[src/rtl/qnna_requant_pack_if.sv]
// rtl/qnna_requant_pack_if.sv - accumulator-in / packed-word-out handshake bundle
interface qnna_requant_pack_if #(
  parameter int ACC_W = 32,
  parameter int OUT_W = 32
);
  logic             in_valid;
  logic             in_ready;
  logic [ACC_W-1:0] in_data;
  logic             out_valid;
  logic             out_ready;
  logic [OUT_W-1:0] out_data;
  logic [15:0]      out_addr;
  logic             out_last;

  modport master (
    output in_valid, in_data, out_ready,
    input  in_ready, out_valid, out_data, out_addr, out_last
  );

  modport slave (
    input  in_valid, in_data, out_ready,
    output in_ready, out_valid, out_data, out_addr, out_last
  );
endinterface

[src/rtl/qnna_requant_pack.sv]
// rtl/qnna_requant_pack.sv - INT32 -> INT8 requantize (scale, round-shift, zp, relu, sat)
// and pack four results per 32-bit word with a word address.
module qnna_requant_pack #(
  parameter int ACC_W   = 32,
  parameter int SCALE_W = 16,
  parameter int LANES   = 4
) (
  input  logic               clk,
  input  logic               rst,
  input  logic               start,
  input  logic [15:0]        dim_m,
  input  logic [15:0]        dim_n,
  input  logic               relu_en,
  input  logic [SCALE_W-1:0] scale,
  input  logic [4:0]         shift,
  input  logic [7:0]         zero_point,
  qnna_requant_pack_if.slave bus,
  output logic               busy,
  output logic               done,
  output logic [15:0]        sat_count
);
  localparam int PW    = ACC_W + SCALE_W + 1;
  localparam int OUT_W = 8 * LANES;
  localparam logic signed [PW:0] V_MAX = 127;
  localparam logic signed [PW:0] V_MIN = -128;

  typedef enum logic [1:0] {IDLE, RUN, DRAIN, FIN} state_t;
  state_t state, state_nx;

  logic               relu_r;
  logic [SCALE_W-1:0] scale_r;
  logic [4:0]         shift_r;
  logic [7:0]         zp_r;
  logic [31:0]        total_r;
  logic [31:0]        elem_cnt;
  logic [1:0]         lane;

  logic                 s1_valid;
  logic                 s1_last;
  logic signed [PW-1:0] s1_prod;

  logic [OUT_W-1:0] pack_buf;
  logic             out_valid_r;
  logic [OUT_W-1:0] out_data_r;
  logic [15:0]      out_addr_r;
  logic             out_last_r;
  logic [15:0]      sat_r;

  logic             in_ready_c;
  logic             adv;
  logic             accept;
  logic             last_elem;
  logic [31:0]      start_total;

  logic signed [PW-1:0] prod_c;
  logic signed [PW-1:0] rnd_c;
  logic signed [PW-1:0] sum_c;
  logic signed [PW-1:0] shr_c;
  logic signed [PW:0]   v_c;
  logic signed [PW:0]   v_relu;
  logic [7:0]           q_c;
  logic                 clip_c;
  logic [OUT_W-1:0]     word_c;
  logic                 emit_c;

  assign adv         = !(out_valid_r && !bus.out_ready);
  assign accept      = bus.in_valid && in_ready_c;
  assign last_elem   = (elem_cnt == total_r - 32'd1);
  assign start_total = {16'd0, dim_m} * {16'd0, dim_n};
  assign prod_c      = $signed(bus.in_data) * $signed({1'b0, scale_r});

  always_comb begin
    state_nx   = state;
    in_ready_c = 1'b0;
    busy       = 1'b0;
    done       = 1'b0;
    case (state)
      IDLE: begin
        if (start) state_nx = (start_total == 32'd0) ? FIN : RUN;
      end
      RUN: begin
        busy       = 1'b1;
        in_ready_c = adv;
        if (accept && last_elem) state_nx = DRAIN;
      end
      DRAIN: begin
        busy = 1'b1;
        if (out_valid_r && bus.out_ready && out_last_r) state_nx = FIN;
      end
      FIN: begin
        done     = 1'b1;
        state_nx = IDLE;
      end
      default: state_nx = IDLE;
    endcase
  end

  // Second stage: round-half-up shift, zero point, relu, then saturate to INT8.
  always_comb begin
    rnd_c  = (shift_r == 5'd0) ? '0 : (PW'(1) << (shift_r - 5'd1));
    sum_c  = s1_prod + rnd_c;
    shr_c  = sum_c >>> shift_r;
    v_c    = {shr_c[PW-1], shr_c} + {{(PW + 1 - 8){zp_r[7]}}, zp_r};
    v_relu = (relu_r && v_c[PW]) ? '0 : v_c;
    clip_c = 1'b0;
    q_c    = v_relu[7:0];
    if (v_relu > V_MAX) begin
      q_c    = 8'h7F;
      clip_c = 1'b1;
    end else if (v_relu < V_MIN) begin
      q_c    = 8'h80;
      clip_c = 1'b1;
    end
    word_c                     = pack_buf;
    word_c[{lane, 3'b000} +: 8] = q_c;
    emit_c = (lane == 2'(LANES - 1)) || s1_last;
  end

  always_ff @(posedge clk) begin
    if (rst) begin
      state       <= IDLE;
      relu_r      <= 1'b0;
      scale_r     <= '0;
      shift_r     <= '0;
      zp_r        <= '0;
      total_r     <= '0;
      elem_cnt    <= '0;
      lane        <= '0;
      s1_valid    <= 1'b0;
      s1_last     <= 1'b0;
      s1_prod     <= '0;
      pack_buf    <= '0;
      out_valid_r <= 1'b0;
      out_data_r  <= '0;
      out_addr_r  <= '0;
      out_last_r  <= 1'b0;
      sat_r       <= '0;
    end else begin
      state <= state_nx;
      if (state == IDLE && start) begin
        relu_r     <= relu_en;
        scale_r    <= scale;
        shift_r    <= shift;
        zp_r       <= zero_point;
        total_r    <= start_total;
        elem_cnt   <= '0;
        lane       <= '0;
        out_addr_r <= '0;
        sat_r      <= '0;
        pack_buf   <= '0;
      end else begin
        if (accept) elem_cnt <= elem_cnt + 32'd1;
        if (out_valid_r && bus.out_ready) out_addr_r <= out_addr_r + 16'd1;
        if (adv) begin
          s1_valid    <= accept;
          s1_prod     <= prod_c;
          s1_last     <= last_elem;
          out_valid_r <= s1_valid && emit_c;
          if (s1_valid) begin
            lane <= lane + 2'd1;
            if (clip_c && sat_r != 16'hFFFF) sat_r <= sat_r + 16'd1;
            if (emit_c) begin
              out_data_r <= word_c;
              out_last_r <= s1_last;
              pack_buf   <= '0;
              lane       <= '0;
            end else begin
              pack_buf <= word_c;
            end
          end
        end
      end
    end
  end

  assign bus.in_ready  = in_ready_c;
  assign bus.out_valid = out_valid_r;
  assign bus.out_data  = out_data_r;
  assign bus.out_addr  = out_addr_r;
  assign bus.out_last  = out_last_r;
  assign sat_count     = sat_r;
endmodule
[src/flat_wrapper.sv]
// flat-port wrapper written by rule: the top's interface ports become plain ports
module qnna_requant_pack_flat 
#(
  parameter int ACC_W   = 32,
  parameter int SCALE_W = 16,
  parameter int LANES   = 4
)
  (clk, rst, start, dim_m, dim_n, relu_en, scale, shift, zero_point, busy, done, sat_count, bus_in_valid, bus_in_data, bus_out_ready, bus_in_ready, bus_out_valid, bus_out_data, bus_out_addr, bus_out_last);
  qnna_requant_pack_if #(.ACC_W(ACC_W)) bus_i ();
  input  logic clk;
  input  logic rst;
  input  logic start;
  input  logic [15:0] dim_m;
  input  logic [15:0] dim_n;
  input  logic relu_en;
  input  logic [SCALE_W-1:0] scale;
  input  logic [4:0] shift;
  input  logic [7:0] zero_point;
  output logic busy;
  output logic done;
  output logic [15:0] sat_count;
  input wire logic [$bits(bus_i.in_valid)-1:0] bus_in_valid;
  input wire logic [$bits(bus_i.in_data)-1:0] bus_in_data;
  input wire logic [$bits(bus_i.out_ready)-1:0] bus_out_ready;
  output wire logic [$bits(bus_i.in_ready)-1:0] bus_in_ready;
  output wire logic [$bits(bus_i.out_valid)-1:0] bus_out_valid;
  output wire logic [$bits(bus_i.out_data)-1:0] bus_out_data;
  output wire logic [$bits(bus_i.out_addr)-1:0] bus_out_addr;
  output wire logic [$bits(bus_i.out_last)-1:0] bus_out_last;
  assign bus_i.in_valid = bus_in_valid;
  assign bus_i.in_data = bus_in_data;
  assign bus_i.out_ready = bus_out_ready;
  assign bus_in_ready = bus_i.in_ready;
  assign bus_out_valid = bus_i.out_valid;
  assign bus_out_data = bus_i.out_data;
  assign bus_out_addr = bus_i.out_addr;
  assign bus_out_last = bus_i.out_last;
  qnna_requant_pack #(.ACC_W(ACC_W), .SCALE_W(SCALE_W), .LANES(LANES)) u_core (.clk(clk), .rst(rst), .start(start), .dim_m(dim_m), .dim_n(dim_n), .relu_en(relu_en), .scale(scale), .shift(shift), .zero_point(zero_point), .bus(bus_i), .busy(busy), .done(done), .sat_count(sat_count));
endmodule
[config.mk]
export PLATFORM = ihp-sg13g2
export DESIGN_NAME = qnna_requant_pack_flat
export DESIGN_NICKNAME = d
export VERILOG_FILES = /design/src/rtl/qnna_requant_pack_if.sv /design/src/rtl/qnna_requant_pack.sv /design/src/flat_wrapper.sv
export SDC_FILE = /design/constraint.sdc
export NUM_CORES = 2
export LEC_CHECK = 0
export BUFFER_PORTS_ARGS = -buffer_cell sg13g2_buf_2
export CORE_AREA = 30 30 450 767
export CTS_CLUSTER_SIZE = 6
export DETAILED_ROUTE_END_ITERATION = 8
export DIE_AREA = 0 0 480 797
export PLACE_DENSITY_LB_ADDON = 0.25
export SYNTH_ARGS = -nofsm -noshare
export SYNTH_HDL_FRONTEND = slang
export SYNTH_SLANG_ARGS = --single-unit
[constraint.sdc]
create_clock -name clk -period 12.29 [get_ports clk]
set_clock_uncertainty 0.2 [all_clocks]
set_input_delay 0.6145 -clock clk [delete_from_list [all_inputs] [get_ports clk]]
set_output_delay 0.6145 -clock clk [all_outputs]
set_load 0.03 [all_outputs]
==> results.toml <==
[cells_and_area]
finish.cell_count_without_fillers = 9578
syn_to_final_growth_pct = -2.13
final_net_count = 9670
post_route_core_utilization_pct = 34.2
drive_above_1_share_pct = 3.79

[yosys]
synth_top_cell_by_area = "sg13g2_xnor2_1"
synth_top_cells_by_count = "sg13g2_nand2_1, sg13g2_xnor2_1, sg13g2_o21ai_1"
post_synth_instance_area_um2 = 107000
number_of_warnings_issued_by_yosys = 1
post-synth-top-area-fraction_pct = 16.0
post-synth-top-count-cell = "sg13g2_nand2_1"
synthesized_flop_and_latch_total = 247
yosys-top-cells-area = "sg13g2_xnor2_1, sg13g2_dfrbpq_1, sg13g2_nand2_1"
synth_cells = 9743
dominantRegCellSynth = "sg13g2_dfrbpq_1"
sequential_element_share_of_the_synthesized_area_pct = 11.3
synth_area_per_cell_um2 = 11.0
ys_types = 46

[grt]
antenna_found_initial = 2
grt_usage_pct = 9.09
globalRouteOverflowTotal = 0
wire_length_of_the_first_global_routing_pass_um = 412000
grt_max_degree = 9
first_global_vias = 56700

[cts]
cts_max_path_buffers = 3
cts_made_buffers = 51
clk_pin_slew_worst_paths_ps = 30
cts_tree = "built"
clk_root_buffer_cell = "sg13g2_buf_16"
cts_setup_buffers = 0
cts.repair.resized = 0
insertion_delay_ps = 290
cts_hold_buffers = 0
tritoncts_sinks = 247
ctsHtreeMaxLevel = 3

[critical_path]
critPathRequiredTime_ps = 12250
cp_common_cell = "sg13g2_o21ai_1"
criticalPathCategory = "flop to flop"
timing.critical_path.to_type = "flop"
critPathSlowestCell = "sg13g2_a221oi_1"
peak_per_stage_delay_on_the_critical_path_ps = 690
cp_max_fo = 8
crit_arrival_ps = 8390
critPathLaunchType = "flop"

[timing]
final_max_slew_viol_count = 0
final_period_utilization_pct = 68.5
min_period_ps = 8420
final-setup-viol-count = 0
worst_pin_slew_ps = 772
rsz0062_at_grt = "false"
layout_setup_ws_ps = 3870
timing.final.hold_violations = 0
number_of_max_fanout_violations_in_the_final_report = 0
max_freq_mhz = 119
worst_slew_margin_rel_pct = 69.2
setup-tns-final_ps = 0

[place]
post-place-cells = 9518
dp.final_hpwl_um = 241000
post-place-ws_ps = 4100
buffer_ports.inserted = 167
finalWeightedCongestion = 0.557

[floorplan]
floorplan.die.width_um = 480
die_y_um = 797
placementRows = 194
coreArea_um2 = 308000
design.portCount = 168
dieArea_um2 = 383000
tap_cells = 0
initial_utilization_pct = 34.9

[power_and_ir_drop]
pwr-share-clk_pct = 14.9
ir_drop_v = 0.00262
share_comb_of_total_power_pct = 65.6
cell_internal_pwr_w = 0.00360
share_seq_of_total_power_pct = 19.5
power_switching_w = 0.00303
static-leakage-power_nw = 12900
power_density_nw_per_um2 = 63.2
swShare_pct = 45.6

[drt]
detail_route.wirelength_um = 280000
dr_wl_metal3_um = 89000
metal4WireLength_um = 33800
metal2_length_um = 157000
detail-route-antenna-nets = 0
drt-pass1-iter-count = 6
first_iter_violations = 4766
route.top_layer_used = "Metal5"
detail_route.vias_per_cell = 6.61
drc = 0
vias = 63300
avgRoutedWirePerCell_um = 29.2

[run_status]
outcome = "finished, final reports clean"

[hold_path]
hp-class = "flop to flop"

[run]
number_of_violations_of_the_max_capacitance_limit = 0
## stage by stage
| step | area, um^2 | hold WS (ps) | total power (W) |
|---|---|---|---|
| floorplan | 109000 | 54.4 | 0.00502 |
| global placement | 103000 | 65.9 | 0.00556 |
| detailed placement | 103000 | 64.2 | 0.00564 |
| CTS | 105000 | 72.6 | 0.00665 |
| global route | 105000 | 82.7 | 0.00717 |
| finish | 105000 | 72.2 | 0.00664 |
## worst paths after layout
path	slack [ps]	end	start	cells past startpoint
worst max-delay path	3870	u_core.sat_count[1]$_SDFFE_PP0P_	u_core.shift_r[1]$_SDFFE_PP0P_	39
worst min-delay path	70	u_core.pack_buf[27]$_SDFFE_PP0P_	u_core.pack_buf[27]$_SDFFE_PP0P_	1
worst max register to register	3870	u_core.sat_count[1]$_SDFFE_PP0P_	u_core.shift_r[1]$_SDFFE_PP0P_	39
worst min register to register	70	u_core.pack_buf[27]$_SDFFE_PP0P_	u_core.pack_buf[27]$_SDFFE_PP0P_	1
## per-layer routing
metal	global-route usage, %	up-vias
Metal1	-	31300
Metal2	25.9	28900
Metal3	10.2	3048
Metal4	1.90	40
Metal5	0	-
## cell type report
type | count | area (um^2)
Fill cell | 21200 | 203000
Multi-Input combinational cell | 7975 | 81200
Sequential cell | 247 | 12100
Timing Repair Buffer | 749 | 5740
Clock buffer | 57 | 2590
Tie cell | 247 | 1790
Inverter | 300 | 1640
Clock inverter | 2 | 16.3
Antenna cell | 1 | 5.44
## logic make-up (layout without fill, tap and decap cells)
| group | Yosys count | after routing | synth area share, % |
|---|---|---|---|
| AND/OR/NAND/NOR | 4203 | 4203 | 32.9 |
| AO/OA/AOI/OAI | 2087 | 2087 | 19.3 |
| XOR/XNOR | 1582 | 1582 | 21.4 |
| buffers and inverters | 1520 | 1108 | 13.1 |
| flip-flops | 247 | 247 | 11.3 |
| multiplexers | 103 | 103 | 2.10 |
| other | 1 | 248 | 0.00676 |
## layout by cell type, fill, tap and decap left out, types with 6 or more instances in the layout
cell	Yosys	final
sg13g2_nor3_1	193	193
sg13g2_nor4_1	56	56
sg13g2_nor2_1	849	849
sg13g2_mux4_1	19	19
sg13g2_nand4_1	113	113
sg13g2_nor2b_1	130	130
sg13g2_inv_1	294	295
sg13g2_or2_1	251	251
sg13g2_and2_1	321	321
sg13g2_tiehi	1	247
sg13g2_a21oi_1	698	698
sg13g2_o21ai_1	876	876
sg13g2_or4_1	21	21
sg13g2_buf_16	16	57
sg13g2_inv_2	6	6
sg13g2_nand2b_1	212	212
sg13g2_a21o_1	177	177
sg13g2_mux2_1	82	82
sg13g2_or2_2	8	8
sg13g2_nand2_1	1573	1573
sg13g2_buf_2	201	168
sg13g2_and3_1	54	54
sg13g2_a21oi_2	29	29
sg13g2_xnor2_1	1181	1181
sg13g2_nand2_2	34	34
sg13g2_a22oi_1	185	185
sg13g2_buf_1	770	581
sg13g2_nand3b_1	60	60
sg13g2_a221oi_1	116	116
sg13g2_xor2_1	401	401
sg13g2_and4_1	34	34
sg13g2_or3_1	42	42
sg13g2_nor3_2	14	14
sg13g2_a21o_2	6	6
sg13g2_dfrbpq_1	247	247
sg13g2_nor4_2	10	10
sg13g2_nor2_2	20	20
sg13g2_nand3_1	200	200
## flip-flops by register name, indices dropped and copies added, names as in the netlist, 16 cells and up
| register | flops |
|---|---|
| u_core.scale_r | 16 |
| u_core.bus.out_data | 32 |
| u_core.elem_cnt | 32 |
| u_core.pack_buf | 32 |
| u_core.sat_count | 16 |
| u_core.total_r | 32 |
| u_core.bus.out_addr | 16 |
| u_core.s1_prod | 49 |
## worst max-delay path: cells and delay by family (launching register included)
| family | cells | cell delay, ps |
|---|---|---|
| AO/OA/AOI/OAI | 15 | 3850 |
| AND/OR/NAND/NOR | 18 | 2790 |
| buffers and inverters | 4 | 790 |
| multiplexers | 1 | 280 |
| flip-flops | 1 | 230 |
| XOR/XNOR | 1 | 140 |
## power groups by stage
stage | Clock, W | Sequential [W] | Combinational, W
floorplan | 0 | 0.00123 | 0.00379
global placement | 0 | 0.00130 | 0.00426
detailed placement | 0 | 0.00130 | 0.00434
CTS | 0.000995 | 0.00130 | 0.00436
global route | 0.00103 | 0.00131 | 0.00483
finish | 0.000992 | 0.00129 | 0.00436
(Power assumes the default switching activity.)
